[src/rtl/tmr_irq_ctrl.sv]
// Timer interrupt controller: edge-detects TMR_OVF/TMR_UDF into W1C status with
// overrun tracking, gates with enables and drives TMR_IRQ. Build macro: TMR_IRQ_EVCNT_EN adds event counters.
module tmr_irq_ctrl #(
    parameter int unsigned ADDR_WIDTH = 8,
    parameter int unsigned DATA_WIDTH = 8
) (
    input  logic                  PCLK,
    input  logic                  PRESET,
    input  logic                  PSEL,
    input  logic                  PENABLE,
    input  logic                  PWRITE,
    input  logic [ADDR_WIDTH-1:0] PADDR,
    input  logic [DATA_WIDTH-1:0] PWDATA,
    output logic [DATA_WIDTH-1:0] PRDATA,
    output logic                  PREADY,
    output logic                  PSLVERR,
    input  logic                  TMR_OVF,
    input  logic                  TMR_UDF,
    output logic                  TMR_IRQ
);

    localparam int unsigned REG_W = 8;
    localparam int unsigned LO_W  = 3;

    localparam logic [LO_W-1:0] A_EN   = 3'd0;
    localparam logic [LO_W-1:0] A_STS  = 3'd1;
    localparam logic [LO_W-1:0] A_RAW  = 3'd2;
    localparam logic [LO_W-1:0] A_CFG  = 3'd3;
    localparam logic [LO_W-1:0] A_OCNT = 3'd4;
    localparam logic [LO_W-1:0] A_UCNT = 3'd5;

    logic [1:0] flag_q, flag_d;
    logic [1:0] en_q, en_d;
    logic [3:0] sts_q, sts_d;
    logic       cfg_q, cfg_d;
    logic       pend_q, pend_d;
    logic       irq_q, irq_d;

    logic [LO_W-1:0]  addr_lo;
    logic             addr_hi_ok;
    logic             mapped;
    logic             acc;
    logic             wr_en;
    logic             rd_en;
    logic [1:0]       evt;
    logic [1:0]       ovr_set;
    logic [3:0]       clr;
    logic [REG_W-1:0] rdata;
    logic             unused_wdata;

    assign addr_lo      = PADDR[LO_W-1:0];
    assign addr_hi_ok   = (PADDR >> LO_W) == ADDR_WIDTH'(0);
    assign unused_wdata = ^PWDATA[DATA_WIDTH-1:4];

    // Transfers are dropped while reset is held so nothing completes mid-reset
    assign acc   = PSEL & PENABLE & ~PRESET;
    assign wr_en = acc & PWRITE & mapped;
    assign rd_en = acc & ~PWRITE & mapped;

`ifdef TMR_IRQ_EVCNT_EN
    logic [REG_W-1:0] cnt_q [2];
    logic [REG_W-1:0] cnt_d [2];
    logic [1:0]       cnt_clr;
`endif

    always_comb begin
        mapped = 1'b0;
        if (addr_hi_ok) begin
            case (addr_lo)
                A_EN, A_STS, A_RAW, A_CFG: mapped = 1'b1;
`ifdef TMR_IRQ_EVCNT_EN
                A_OCNT, A_UCNT:            mapped = 1'b1;
`endif
                default:                   mapped = 1'b0;
            endcase
        end
    end

    // Status, enables, config and IRQ generation
    always_comb begin
        flag_d  = {TMR_UDF, TMR_OVF};
        evt     = flag_d & ~flag_q;
        clr     = (wr_en && addr_lo == A_STS) ? PWDATA[3:0] : 4'b0000;
        // A clear racing a new event means the event replaces it rather than overrunning
        ovr_set = evt & sts_q[1:0] & ~clr[1:0];
        sts_d   = {ovr_set | (sts_q[3:2] & ~clr[3:2]), evt | (sts_q[1:0] & ~clr[1:0])};
        en_d    = (wr_en && addr_lo == A_EN) ? PWDATA[1:0] : en_q;
        cfg_d   = (wr_en && addr_lo == A_CFG) ? PWDATA[0] : cfg_q;
        pend_d  = |(sts_q[1:0] & en_q);
        irq_d   = cfg_q ? (pend_d & ~pend_q) : pend_d;
    end

`ifdef TMR_IRQ_EVCNT_EN
    // Saturating event counters; a clear coinciding with an event leaves a count of one
    always_comb begin
        cnt_clr[0] = wr_en && addr_lo == A_OCNT;
        cnt_clr[1] = wr_en && addr_lo == A_UCNT;
        for (int i = 0; i < 2; i++) begin
            cnt_d[i] = cnt_q[i];
            if (cnt_clr[i]) begin
                cnt_d[i] = REG_W'(evt[i]);
            end else if (evt[i] && cnt_q[i] != 8'hFF) begin
                cnt_d[i] = cnt_q[i] + 8'd1;
            end
        end
    end
`endif

    always_comb begin
        rdata = 8'h00;
        case (addr_lo)
            A_EN:    rdata = {6'b0, en_q};
            A_STS:   rdata = {4'b0, sts_q};
            A_RAW:   rdata = {6'b0, TMR_UDF, TMR_OVF};
            A_CFG:   rdata = {7'b0, cfg_q};
`ifdef TMR_IRQ_EVCNT_EN
            A_OCNT:  rdata = cnt_q[0];
            A_UCNT:  rdata = cnt_q[1];
`endif
            default: rdata = 8'h00;
        endcase
    end

    assign PRDATA  = rd_en ? DATA_WIDTH'(rdata) : DATA_WIDTH'(0);
    assign PREADY  = acc;
    assign PSLVERR = acc & ~mapped;
    assign TMR_IRQ = irq_q;

    always_ff @(posedge PCLK) begin
        if (PRESET) begin
            flag_q <= 2'b00;
            en_q   <= 2'b00;
            sts_q  <= 4'h0;
            cfg_q  <= 1'b0;
            pend_q <= 1'b0;
            irq_q  <= 1'b0;
        end else begin
            flag_q <= flag_d;
            en_q   <= en_d;
            sts_q  <= sts_d;
            cfg_q  <= cfg_d;
            pend_q <= pend_d;
            irq_q  <= irq_d;
        end
    end

`ifdef TMR_IRQ_EVCNT_EN
    always_ff @(posedge PCLK) begin
        for (int i = 0; i < 2; i++) begin
            if (PRESET) begin
                cnt_q[i] <= 8'h00;
            end else begin
                cnt_q[i] <= cnt_d[i];
            end
        end
    end
`endif

endmodule
[config.mk]
export PLATFORM = asap7
export DESIGN_NAME = tmr_irq_ctrl
export DESIGN_NICKNAME = d
export VERILOG_FILES = /design/src/rtl/tmr_irq_ctrl.sv
export SDC_FILE = /design/constraint.sdc
export NUM_CORES = 1
export LEC_CHECK = 0
export BUFFER_PORTS_ARGS = -buffer_cell BUFx2_ASAP7_75t_R
export CORE_MARGIN = 0.75
export CORE_UTILIZATION = 48
export CORNER = TC
export CTS_CLUSTER_SIZE = 8
export DETAILED_ROUTE_END_ITERATION = 8
export PLACE_DENSITY = 0.8
export REMOVE_ABC_BUFFERS = 1
export SETUP_SLACK_MARGIN = 30.0
export SLEW_MARGIN = 15
export SYNTH_ARGS = -nofsm -noshare
export SYNTH_HDL_FRONTEND = slang
export SYNTH_SLANG_ARGS = --single-unit
[constraint.sdc]
# times in ps, capacitances in fF
create_clock -name PCLK -period 250 [get_ports PCLK]
set_clock_uncertainty 15 [all_clocks]
set_input_delay 37.5 -clock PCLK [delete_from_list [all_inputs] [get_ports PCLK]]
set_output_delay 37.5 -clock PCLK [all_outputs]
set_load 2 [all_outputs]
[asap7_excerpts/config.mk]
# From asap7/config.mk (excerpt)
# The design's config.mk overrides what is set with ?=.
export DONT_USE_CELLS          = *x1p*_ASAP7* *xp*_ASAP7*
export DONT_USE_CELLS          += SDF* ICG*
export MIN_ROUTING_LAYER       ?= M2
export MIN_CLK_ROUTING_LAYER   ?= M4
export MAX_ROUTING_LAYER       ?= M7
[asap7_excerpts/tech.lef]
# From asap7/lef/asap7_tech_1x_201209.lef (excerpt)
LAYER M1
  TYPE ROUTING ;
  DIRECTION VERTICAL ;
  PITCH 0.036 ;
  WIDTH 0.018 ;
END M1
LAYER M2
  TYPE ROUTING ;
  DIRECTION HORIZONTAL ;
  WIDTH 0.018 ;
  PITCH 0.045 0.036 ;
END M2
LAYER M3
  TYPE ROUTING ;
  DIRECTION VERTICAL ;
  PITCH 0.036 ;
  WIDTH 0.018 ;
END M3
LAYER M4
  TYPE ROUTING ;
  DIRECTION HORIZONTAL ;
  PITCH 0.048 ;
  WIDTH 0.024 ;
END M4
LAYER M5
  TYPE ROUTING ;
  DIRECTION VERTICAL ;
  PITCH 0.048 ;
  WIDTH 0.024 ;
END M5
LAYER M6
  TYPE ROUTING ;
  DIRECTION HORIZONTAL ;
  PITCH 0.064 ;
  WIDTH 0.032 ;
END M6
LAYER M7
  TYPE ROUTING ;
  DIRECTION VERTICAL ;
  PITCH 0.064 ;
  WIDTH 0.032 ;
  TYPE ROUTING ;
  DIRECTION VERTICAL ;
END M7
# From asap7/lef/asap7sc7p5t_28_R_1x_220121a.lef (excerpt)
SITE asap7sc7p5t
  CLASS CORE ;
  SIZE 0.054 BY 0.270 ;
END asap7sc7p5t
[asap7_excerpts/setRC.tcl]
# From asap7/setRC.tcl (excerpt)
# kohm/um and fF/um, for estimates until the routed wires are extracted.
set_layer_rc -layer M2 -resistance 4.62311E-02 -capacitance 1.84542E-01
set_layer_rc -layer M3 -resistance 3.63251E-02 -capacitance 1.53955E-01
set_layer_rc -layer M4 -resistance 2.03083E-02 -capacitance 1.89434E-01
set_layer_rc -layer M5 -resistance 1.93005E-02 -capacitance 1.71593E-01
set_layer_rc -layer M6 -resistance 1.18619E-02 -capacitance 1.76146E-01
set_layer_rc -layer M7 -resistance 1.25311E-02 -capacitance 1.47030E-01
set_wire_rc -signal -resistance 3.23151E-02 -capacitance 1.73323E-01
set_wire_rc -clock -resistance 5.13971E-02 -capacitance 1.44549E-01
[asap7_excerpts/cells.lib]
/* Excerpt of the cell library that the flow read, with its values unchanged. Cells: for some kinds
   of gate, the type with the most total area after synthesis of run 1. It also covers part of the
   worst setup path after layout of run 1. Delay tables are given for some arcs of that path, cut to
   the rows and columns near its slews and loads. Units and nominal conditions, the same in each
   file, are given once. Other cells, attributes and tables are omitted. */
/* asap7/lib/NLDM/asap7sc7p5t_INVBUF_RVT_TT_nldm_220122.lib.gz */
library (asap7sc7p5t_INVBUF_RVT_TT_nldm_211120) {
  delay_model : table_lookup;
  capacitive_load_unit (1,ff);
  leakage_power_unit : "1pW";
  time_unit : "1ps";
  voltage_unit : "1V";
  input_threshold_pct_fall : 50;
  input_threshold_pct_rise : 50;
  nom_temperature : 25;
  nom_voltage : 0.7;
  output_threshold_pct_fall : 50;
  output_threshold_pct_rise : 50;
  slew_lower_threshold_pct_fall : 10;
  slew_lower_threshold_pct_rise : 10;
  slew_upper_threshold_pct_fall : 90;
  slew_upper_threshold_pct_rise : 90;
  operating_conditions (PVT_0P7V_25C) {
    process : 1;
    temperature : 25;
    voltage : 0.7;
  }
  lu_table_template (delay_template_7x7_x1) {
    variable_1 : input_net_transition;
    variable_2 : total_output_net_capacitance;
  }
  cell (BUFx3_ASAP7_75t_R) {
    area : 0.08748;
    pin (Y) {
      direction : output;
      function : "A";
      timing () {
        related_pin : "A";
        timing_sense : positive_unate;
        timing_type : combinational;
        cell_rise (delay_template_7x7_x1) {
          index_1 ("10, 20");
          index_2 ("1.44, 2.88, 5.76");
          values ( \
            "17.108, 19.5031, 23.7218", \
            "20.3993, 22.7706, 26.961" \
          );
        }
      }
    }
    pin (A) {
      direction : input;
      capacitance : 0.62959;
    }
  }
  cell (BUFx6f_ASAP7_75t_R) {
    area : 0.1458;
    pin (Y) {
      direction : output;
      function : "A";
      timing () {
        related_pin : "A";
        timing_sense : positive_unate;
        timing_type : combinational;
        cell_fall (delay_template_7x7_x1) {
          index_1 ("5, 10, 20");
          index_2 ("2.88, 5.76");
          values ( \
            "15.8558, 18.1043", \
            "17.6858, 19.9362", \
            "21.2604, 23.4789" \
          );
        }
      }
    }
    pin (A) {
      direction : input;
      capacitance : 1.20287;
    }
  }
}
/* asap7/lib/NLDM/asap7sc7p5t_OA_RVT_TT_nldm_211120.lib.gz */
library (asap7sc7p5t_OA_RVT_TT_nldm_211120) {
  cell (OAI21x1_ASAP7_75t_R) {
    area : 0.11664;
    leakage_power () {
      value : 140.085;
    }
    pin (Y) {
      direction : output;
      function : "(!A1 * !A2) + (!B)";
    }
    pin (A1) {
      direction : input;
      capacitance : 1.1124;
    }
    pin (A2) {
      direction : input;
      capacitance : 0.952497;
    }
    pin (B) {
      direction : input;
      capacitance : 1.25069;
    }
  }
}
/* asap7/lib/NLDM/asap7sc7p5t_SEQ_RVT_TT_nldm_220123.lib */
library (asap7sc7p5t_SEQ_RVT_TT_nldm_220123) {
  cell (DFFHQNx1_ASAP7_75t_R) {
    area : 0.2916;
    leakage_power () {
      value : 229.737;
    }
    pin (QN) {
      direction : output;
      function : "IQN";
    }
    pin (CLK) {
      direction : input;
      capacitance : 0.474736;
    }
    pin (D) {
      direction : input;
      capacitance : 0.558822;
    }
    ff (IQN,IQNN) {
      clocked_on : "CLK";
      next_state : "!D";
    }
  }
}
/* asap7/lib/NLDM/asap7sc7p5t_SIMPLE_RVT_TT_nldm_211120.lib.gz */
library (asap7sc7p5t_SIMPLE_RVT_TT_nldm_211120) {
  lu_table_template (delay_template_7x7_x1) {
    variable_1 : input_net_transition;
    variable_2 : total_output_net_capacitance;
  }
  cell (NOR2x1_ASAP7_75t_R) {
    area : 0.08748;
    leakage_power () {
      value : 82.0628;
    }
    pin (Y) {
      direction : output;
      function : "(!A * !B)";
      timing () {
        related_pin : "B";
        timing_sense : negative_unate;
        timing_type : combinational;
        cell_rise (delay_template_7x7_x1) {
          index_1 ("20, 40");
          index_2 ("0.72, 1.44");
          values ( \
            "12.2779, 15.8252", \
            "15.6756, 20.4139" \
          );
        }
      }
    }
    pin (A) {
      direction : input;
      capacitance : 1.00136;
    }
    pin (B) {
      direction : input;
      capacitance : 1.01718;
    }
  }
  cell (OR2x2_ASAP7_75t_R) {
    area : 0.08748;
    pin (Y) {
      direction : output;
      function : "(A) + (B)";
      timing () {
        related_pin : "A";
        timing_sense : positive_unate;
        timing_type : combinational;
        cell_fall (delay_template_7x7_x1) {
          index_1 ("10, 20, 40");
          index_2 ("1.44, 2.88");
          values ( \
            "24.6665, 28.09", \
            "27.2694, 30.695", \
            "31.9169, 35.3714" \
          );
        }
      }
    }
    pin (A) {
      direction : input;
      capacitance : 0.506717;
    }
    pin (B) {
      direction : input;
      capacitance : 0.520764;
    }
  }
  cell (OR4x1_ASAP7_75t_R) {
    area : 0.10206;
    pin (Y) {
      direction : output;
      function : "(A) + (B) + (C) + (D)";
      timing () {
        related_pin : "D";
        timing_sense : positive_unate;
        timing_type : combinational;
        cell_fall (delay_template_7x7_x1) {
          index_1 ("5, 10, 20");
          index_2 ("0.72, 1.44, 2.88");
          values ( \
            "36.674, 40.7448, 47.3437", \
            "37.6846, 41.7428, 48.3407", \
            "39.549, 43.6281, 50.2253" \
          );
        }
      }
    }
    pin (A) {
      direction : input;
      capacitance : 0.596175;
    }
    pin (B) {
      direction : input;
      capacitance : 0.551855;
    }
    pin (C) {
      direction : input;
      capacitance : 0.547777;
    }
    pin (D) {
      direction : input;
      capacitance : 0.567232;
    }
  }
}
Word-level counts from Yosys, hierarchy flattened
Index checks and enable logic that the tools add are counted.

Memory bits (writable): 0. Memories kept: 0. Bits of input ports: 23. Register bits after elaboration: 11. Logic and storage cells: 45. Latch bits: 0. Memory bits (read-only): 0. Output and inout bits: 11.

Mux-type cells: 6. Equality and inequality tests: 3. Divide/modulo/power cells: 0. Bitwise gates (word level): 23. Multiply operators: 0. $lt $le $gt $ge: 0. Reduce and logical (&&, ||, !) cells: 7. Shifts and indexed selects: 0. Add/sub/neg operators: 0.

Operator list (count): one-hot mux 4 bit (4 select lines) (1); AND 2 bit (6); AND 1 bit (8); zero test 8 bit (1); two-way mux 8 bit (1); equality test 3 x 2 -> 1 bit (second input constant) (2); NOT 2 bit (3); two-way mux 4 bit (1); NOT 1 bit (4); OR 2 bit (2); OR reduction 4 bit (1); equality test 3 x 1 -> 1 bit (second input constant) (1); logical AND 1 bit (3); zero test 3 bit (1); two-way mux 1 bit (3); OR reduction 2 bit (1).

Longest topological paths before layout
Gate-level depths: netlist of run 1.

Word-level depth: 10. Mapped depth: 5. Gate-level depth less buffers: 4.

Worst setup path after synthesis of run 1
OpenSTA, ideal clock, no wires.

Path kind: input -> output. From: input PADDR[7]. To: output PRDATA[2]. Arrival: 199.2 ps. Data required time: 197.5 ps. Stages: 5. Setup slack: -1.7 ps. Buffers on the path: 1. Path through: OR4x1 OR2x2 BUFx6f OR5x2 NOR2x1.

Word-level cells in the longest chain between the ends: 4.

RTL lines: start, declared (line 12) `input logic [ADDR_WIDTH-1:0] PADDR,`; zero test 8 bit (line 52) `assign addr_hi_ok = (PADDR >> LO_W) == ADDR_WIDTH'(0);`; two-way mux 1 bit (line 68) `if (addr_hi_ok) begin`; AND 1 bit (line 58) `assign rd_en = acc & ~PWRITE & mapped;`; two-way mux 8 bit (line 124) `assign PRDATA = rd_en ? DATA_WIDTH'(rdata) : DATA_WIDTH'(0);`; end, declared (line 14) `output logic [DATA_WIDTH-1:0] PRDATA,`.

No other way between the ends.

Worst setup path after layout of run 1
Ends and elaborated chain as after synthesis.

The excerpt's cells in the synthesized netlist of run 1
Instances and area: DFFHQNx1 (count 11, total area 3.208 µm²); OAI21x1 (count 6, total area 0.700 µm²); NOR2x1 (count 7, total area 0.612 µm²); OR2x2 (count 6, total area 0.525 µm²); OR4x1 (count 3, total area 0.306 µm²); BUFx6f (count 1, total area 0.146 µm²); types not in the excerpt (18) (count 51, total area 4.753 µm²); all cells (count 85, total area 10.250 µm²).

Cell delays on the worst setup path of the routed design of run 1
Extracted parasitics: loads include the wires, and delays are computed at the effective capacitance, not at the whole load.

Path kind: input -> output. Arrival at the input port: 37.5 ps.

Arc by arc: BUFx6f (arc A to Y, edges fall to fall, input wire delay 0.1 ps, input transition 0.3 ps, load 0.72 fF, arc delay 12.4 ps); OR4x1 (arc D to Y, edges fall to fall, input wire delay 0.1 ps, input transition 5.5 ps, load 1.25 fF, arc delay 39.7 ps); OR2x2 (arc A to Y, edges fall to fall, input wire delay 0.0 ps, input transition 17.8 ps, load 2.06 fF, arc delay 28.1 ps); OR5x2 (arc A to Y, edges fall to fall, input wire delay 0.1 ps, input transition 13.4 ps, load 2.22 fF, arc delay 51.5 ps); NOR2x1 (arc B to Y, edges fall to rise, input wire delay 0.2 ps, input transition 22.9 ps, load 0.71 fF, arc delay 12.7 ps); BUFx3 (arc A to Y, edges rise to rise, input wire delay 0.1 ps, input transition 14.6 ps, load 2.09 fF, arc delay 19.6 ps).

Arrival: 202.3 ps. Data required time: 197.5 ps. Setup slack: -4.8 ps.

==> metrics, run 1 <==
final-report setup violation count=3; vias=871; synth cell count leaders=11 x DFFHQNx1, 9 x INVx1, 7 x NOR2x1; Hold WS=5.86 ps; Power Density=8500 mW/mm2; WP data arrival=202 ps; Nets=141; delay-heaviest family, CP=simple AND/OR/NAND/NOR gates; die height=6.12 um; Synth area leaders=DFFHQNx1 31%, OAI21x1 6.8%, NOR2x1 6.0%; Worst EP required=198 ps; clock sinks=11; wl on M2=78 um; Tcrit/Tclk final=102%; top cell type's share of synthesized area=31.3%; WS Path Type=in -> out; Die W=6.12 um; static leakage=12.6 nW; hold-fix buffers at CTS=0; n_diodes=0; Seq/Total Area, Yosys=31.3%; unrepaired setup endpoints after global routing=yes; most numerous cell in the Yosys netlist=DFFHQNx1; Yosys cell types=24; Final Hold Vio Count=0; worst hold path class=in -> reg; Mapped Avg Cell Area=0.121 um2; Max Root-Sink Buffers=2; fin worst setup slack=-4.80 ps; Via-to-Cell Ratio=5.85; nature of the critical path endpoint=primary output; max-cap viol count=0; failing checks=setup timing; Synth area leader=DFFHQNx1; Final Util=69.9%; post-route antenna net violation count=0; WL M3=89 um; WL M4=27 um; total global-route track usage=7.68%; CP Max Fanout=3; Crit-path slowest cell=OR5x2; layout cell share with drive strength beyond 1=47.9%; Synth async-reset ratio=0%; RD Place Congestion=0.486; area delta synth->final=35.3%; TritonCTS buffer count=3; worst slew pin tran=40.5 ps; Buf+Inv Stages, Crit Path=2; CTS tree=done; Root Driver=BUFx2; core area=19.8 um2; FF+latch count, synth=11; Post-Syn Area=10.3 um2; synth warn=1; fmax=3.92 GHz; Setup crit start kind=input port; Tmin final=255 ps; Initial Utilization=51.7%; CTS H-tree lvls=1; hpwl dp=167 um; Final Slew Violations=0; # IOs=34; Main synth FF type=DFFHQNx1; 1st-iter DRT viols=7; Mapped Cells=85; slew margin rel.=87.3%; status=finished, violations left; standard-cell rows=16; Clk pin slew, worst setup/hold paths=21 ps; Slowest Stage Delay on Critical Path=51 ps; drt pass-1 iters=2; Post-DP Area=13.1 um2; Cell Chain, Critical Path=BUFx6f -> OR4x1 -> OR2x2 -> OR5x2 -> NOR2x1 -> BUFx3; Worst VDD drop=2.60 mV; largest net degree at the start of global routing=14; Total Wirelength=206 um; # port buffers=25; worst-skew pair later-pin latency=40 ps; post-route cell area=13.9 um2; global route total overflow=0; first-pass GRT wire length=348 um; full die area=37.5 um2; vias in the first global route=882; routed len/inst=1.38 um; DRC errors left=0
[metal layers]
layer  up-vias  track usage (%)  part of all wire [%]
M1         355                -                     -
M2         437             15.5                    38
M3          63             15.3                    43
M4          16             2.98                    13
M5           0             3.84                   4.9
M6           0                0                     0
M7           -                0                     0
[metrics by stage]
step | setup TNS (ps) | total power [W] | setup WS [ps] | instances
floorplan | 0 | 0.0000729 | 5.68 | 82
global placement | -71.2 | 0.0000840 | -21.4 | 144
detailed placement | -69.2 | 0.0000844 | -21.2 | 144
CTS | -12.1 | 0.000118 | -4.95 | 149
global route | -24.2 | 0.000122 | -8.39 | 149
finish | -11.9 | 0.000118 | -4.80 | 149
[cell families after synthesis]
logic type,count (synthesis),synth area share (%)
other,1,0.427
and+or+nand+nor,40,39.4
AOI/OAI and AO/OA,18,20.1
buffers and inverters,15,8.82
DFF,11,31.3
[area by class of cell]
cell class	instances	area, um2
repair buffers	31	2.71
tie cells	4	0.175
flip-flops and latches	11	3.21
well taps	32	0.933
clock buffers	4	0.292
multi-input cells	58	6.15
inverters	9	0.394
fillers	118	5.96
[registers in the layout, summed over array words and instances, names as in the netlist]
signal,cells
flag_q,2
sts_q,4
TMR_IRQ,1
pend_q,1
cfg_q,1
en_q,2
[final timing paths]
check	slack, ps	cells past startpoint	to	from
setup / recovery	-5	6	PRDATA[2]	PADDR[7]
hold / removal	6	2	flag_q[0]$_SDFF_PP0_	TMR_OVF
setup reg to reg	79	4	sts_q[2]$_SDFF_PP0_	sts_q[0]$_SDFF_PP0_
hold reg to reg	42	1	TMR_IRQ$_SDFF_PP0_	pend_q$_SDFF_PP0_
[report_power, final]
| group | switching (W) | leakage (nW) | internal [W] | total [W] |
|---|---|---|---|---|
| combinational | 0.0000119 | 9.89 | 0.0000130 | 0.0000249 |
| clock | 0.0000177 | 0.273 | 0.0000162 | 0.0000339 |
| sequential | 0.00000337 | 2.46 | 0.0000557 | 0.0000590 |
| total | 0.0000329 | 12.6 | 0.0000849 | 0.000118 |
[layout by cell type (no fill, tap or decap), drive strengths merged]
master	instances
DFFHQN	11
NAND3	2
OAI22	1
AO32	2
NAND2	5
OA22	2
NOR3	1
OR4	5
NOR2	7
OR2	7
AOI21	1
TIELO	4
AND2	4
OR5	5
INV	9
OAI21	6
OA21	3
AO21	3
BUF	35
OR3	4
[timing repair]
| item | in CTS | in global routing |
|---|---|---|
| endpoints found under the setup margin | 4 | 5 |
| gates resized for setup | 13 | 3 |
| endpoints found under the hold margin | 0 | 0 |
| setup buffers | 1 | 0 |
| pin swaps | 5 | 0 |
Note: power is estimated with default switching activity, not from simulation.
==> inputs of run 2 (changes only) <==
--- a/config.mk
+++ b/config.mk
@@ -16,3 +16,3 @@
 export SETUP_SLACK_MARGIN = 30.0
-export SLEW_MARGIN = 15
+export SLEW_MARGIN = 20
 export SYNTH_ARGS = -nofsm -noshare
==> constraint.sdc (replaced) <==
# times in ps, capacitances in fF
create_clock -name PCLK -period 250 [get_ports PCLK]
set_clock_uncertainty 15 [all_clocks]
set_input_delay 25 -clock PCLK [delete_from_list [all_inputs] [get_ports PCLK]]
set_output_delay 25 -clock PCLK [all_outputs]
set_load 2 [all_outputs]
==> metrics, run 2 (same netlist as run 1, synthesis figures left out) <==
Fin Setup TNS=0 ps (+11.9 ps); commonest non-fill, non-tap cells in the layout=25 x BUFx2, 11 x DFFHQNx1, 11 x BUFx3; Tmin final=231 ps (-23.6 ps); area delta synth->final=35.4%; WP data arrival=191 ps (-11 ps); Top Registers=sts_q: 4 flops, en_q: 2 flops, flag_q: 2 flops; Int Power=0.0000845 W (-0.41%); Psw=0.0000328 W (-0.42%); Initial Utilization=51.7% (unchanged); FF-to-FF setup slack=80 ps (about the same); Max Root-Sink Buffers=2 (unchanged); crit path to=PRDATA[2]; Final Hold Vio Count=0 (unchanged); R2R depth=4 (unchanged); Tcrit/Tclk final=92.5% (-9.4 points); WS Path Type=in -> out; Comb power frac=20.9% (-0.2 points); layout cell share with drive strength beyond 1=49.2% (+1.3 points); Total Wirelength=205 um (-0.49%); total global-route track usage=7.45% (-0.23 points); nature of the critical path endpoint=primary output; vias=871 (unchanged); Final Slew Violations=0 (unchanged); Sw Ratio=27.9% (about the same); worst hold path class=in -> reg; standard-cell rows=16 (unchanged); drt pass-1 iters=2 (unchanged); slew margin rel.=86.5% (-0.83 points); worst-skew pair later-pin latency=40 ps (about the same); # IOs=34 (unchanged); status=complete, no violations; Via-to-Cell Ratio=5.73 (-2.0%); Hold WS=3.38 ps (-2.49 ps); TritonCTS buffer count=3 (unchanged); Worst VDD drop=2.63 mV (+1.3%); max reg flops=4 (unchanged); Setup crit start kind=input port; # port buffers=25 (unchanged); Worst EP required=210 ps (+12 ps); most flop-heavy register=sts_q; hpwl dp=167 um (+0.18%); Critical Path Start=PADDR[7]; RD Place Congestion=0.486 (about the same); core area=19.8 um2 (unchanged); final-report setup violation count=0 (-3); part of the power in registers=50.3% (+0.2 points); unrepaired setup endpoints after global routing=yes; reg2reg start=sts_q[0]$_SDFF_PP0_; worst slew pin tran=43.2 ps (+2.65 ps); n_diodes=0 (unchanged); static leakage=12.4 nW (-1.8%); vias in the first global route=876 (-0.68%); commonest non-fill, non-tap cell in the layout=BUFx2; first-pass GRT wire length=344 um (-1.1%); fmax=4.33 GHz (+10%); Root Driver=BUFx2; CTS H-tree lvls=1 (unchanged); global route total overflow=0 (unchanged); clock sinks=11 (unchanged); Power Density=8450 mW/mm2 (-0.52%); Nets=144 (+2.1%); CTS tree=done; clock group share of total power=28.8% (about the same); CP Max Fanout=4 (+1); largest net degree at the start of global routing=11 (-3); post-route cell area=13.9 um2 (+0.11%); Clk pin slew, worst setup/hold paths=21 ps (about the same); post-route antenna net violation count=0 (unchanged); Post-DP Area=12.9 um2 (-1.8%); die height=6.12 um (unchanged); 1st-iter DRT viols=9 (+2); Die W=6.12 um (unchanged); max-cap viol count=0 (unchanged); reg-to-reg endpoint=sts_q[2]$_SDFF_PP0_; FILL cells=129 (+9.3%); full die area=37.5 um2 (unchanged); DRC errors left=0 (unchanged); routed len/inst=1.35 um (-2.4%)
run 2: cell count changes in the layout (fill, tap and decap cells not counted):
cell    delta
BUFx6f     -2
AND2x4     -1
AND2x2     +1
BUFx2      +5
run 2: through the flow:
stage / instances / power, W / setup WS [ps] / util [%]
5_1_grt: 152 / 0.000120 / 14.8 / 70.0
3_5_place_dp: 142 / 0.0000834 / 3.79 / 65.0
4_1_cts: 151 / 0.000117 / 17.9 / 69.5
3_3_place_gp: 142 / 0.0000830 / 3.53 / 65.0
6_report: 152 / 0.000117 / 18.8 / 70.0
2_1_floorplan: 82 / 0.0000729 / 30.7 / -
run 2: worst max-delay path: stages:
cell    delay (ps)
BUFx6f          12
OR4x1           40
OR2x2           29
OR5x2           52
NOR2x1          13
BUFx3           20
run 2: power by group through the flow:
stage          Sequential [W]  Combinational, W   Clock, W
3_5_place_dp        0.0000611         0.0000223          0
2_1_floorplan       0.0000607         0.0000122          0
6_report            0.0000590         0.0000246  0.0000338
3_3_place_gp        0.0000610         0.0000220          0
5_1_grt             0.0000591         0.0000259  0.0000354
4_1_cts             0.0000590         0.0000242  0.0000336
run 2: layout make-up:
cell class | instances | area [um2] | area share, %
Multi-Input combinational cell | 58 | 6.09 | 43.9
Sequential cell | 11 | 3.21 | 23.1
Timing Repair Buffer | 34 | 2.78 | 20.1
Tap cell | 32 | 0.933 | 6.72
Inverter | 9 | 0.394 | 2.84
Clock buffer | 4 | 0.292 | 2.10
Tie cell | 4 | 0.175 | 1.26
run 2: how the worst min path moves through the flow:
stage | from | endpoint | slack [ps] | cells after the start
finish | PRESET | cfg_q$_SDFFE_PP0P_ | 3 | 3
global route | PRESET | cfg_q$_SDFFE_PP0P_ | 5 | 3
CTS | PRESET | cfg_q$_SDFFE_PP0P_ | 3 | 3
detailed placement | TMR_OVF | flag_q[0]$_SDFF_PP0_ | 40 | 2
global placement | TMR_UDF | flag_q[1]$_SDFF_PP0_ | 40 | 2
floorplan | TMR_OVF | flag_q[0]$_SDFF_PP0_ | 16 | 1
run 2: routing by layer:
| layer | GRT usage, % | up-vias | part of all wire, % | wire (um) |
|---|---|---|---|---|
| M7 | 0 | - | 0 | 0 |
| M6 | 0 | 0 | 0 | 0 |
| M5 | 3.72 | 0 | 5.9 | 12 |
| M4 | 2.98 | 15 | 13 | 26 |
| M3 | 15.6 | 60 | 46 | 94 |
| M2 | 14.1 | 435 | 35 | 72 |
| M1 | - | 361 | - | - |
run 2: timing repair:
action | 4_1_cts | 5_1_grt
endpoints found under the hold margin | 4 | 0
setup buffers | 1 | 1
endpoints found under the setup margin | 4 | 4
resized for setup | 11 | 1
hold buffers | 4 | 0
pin swaps | 5 | 0
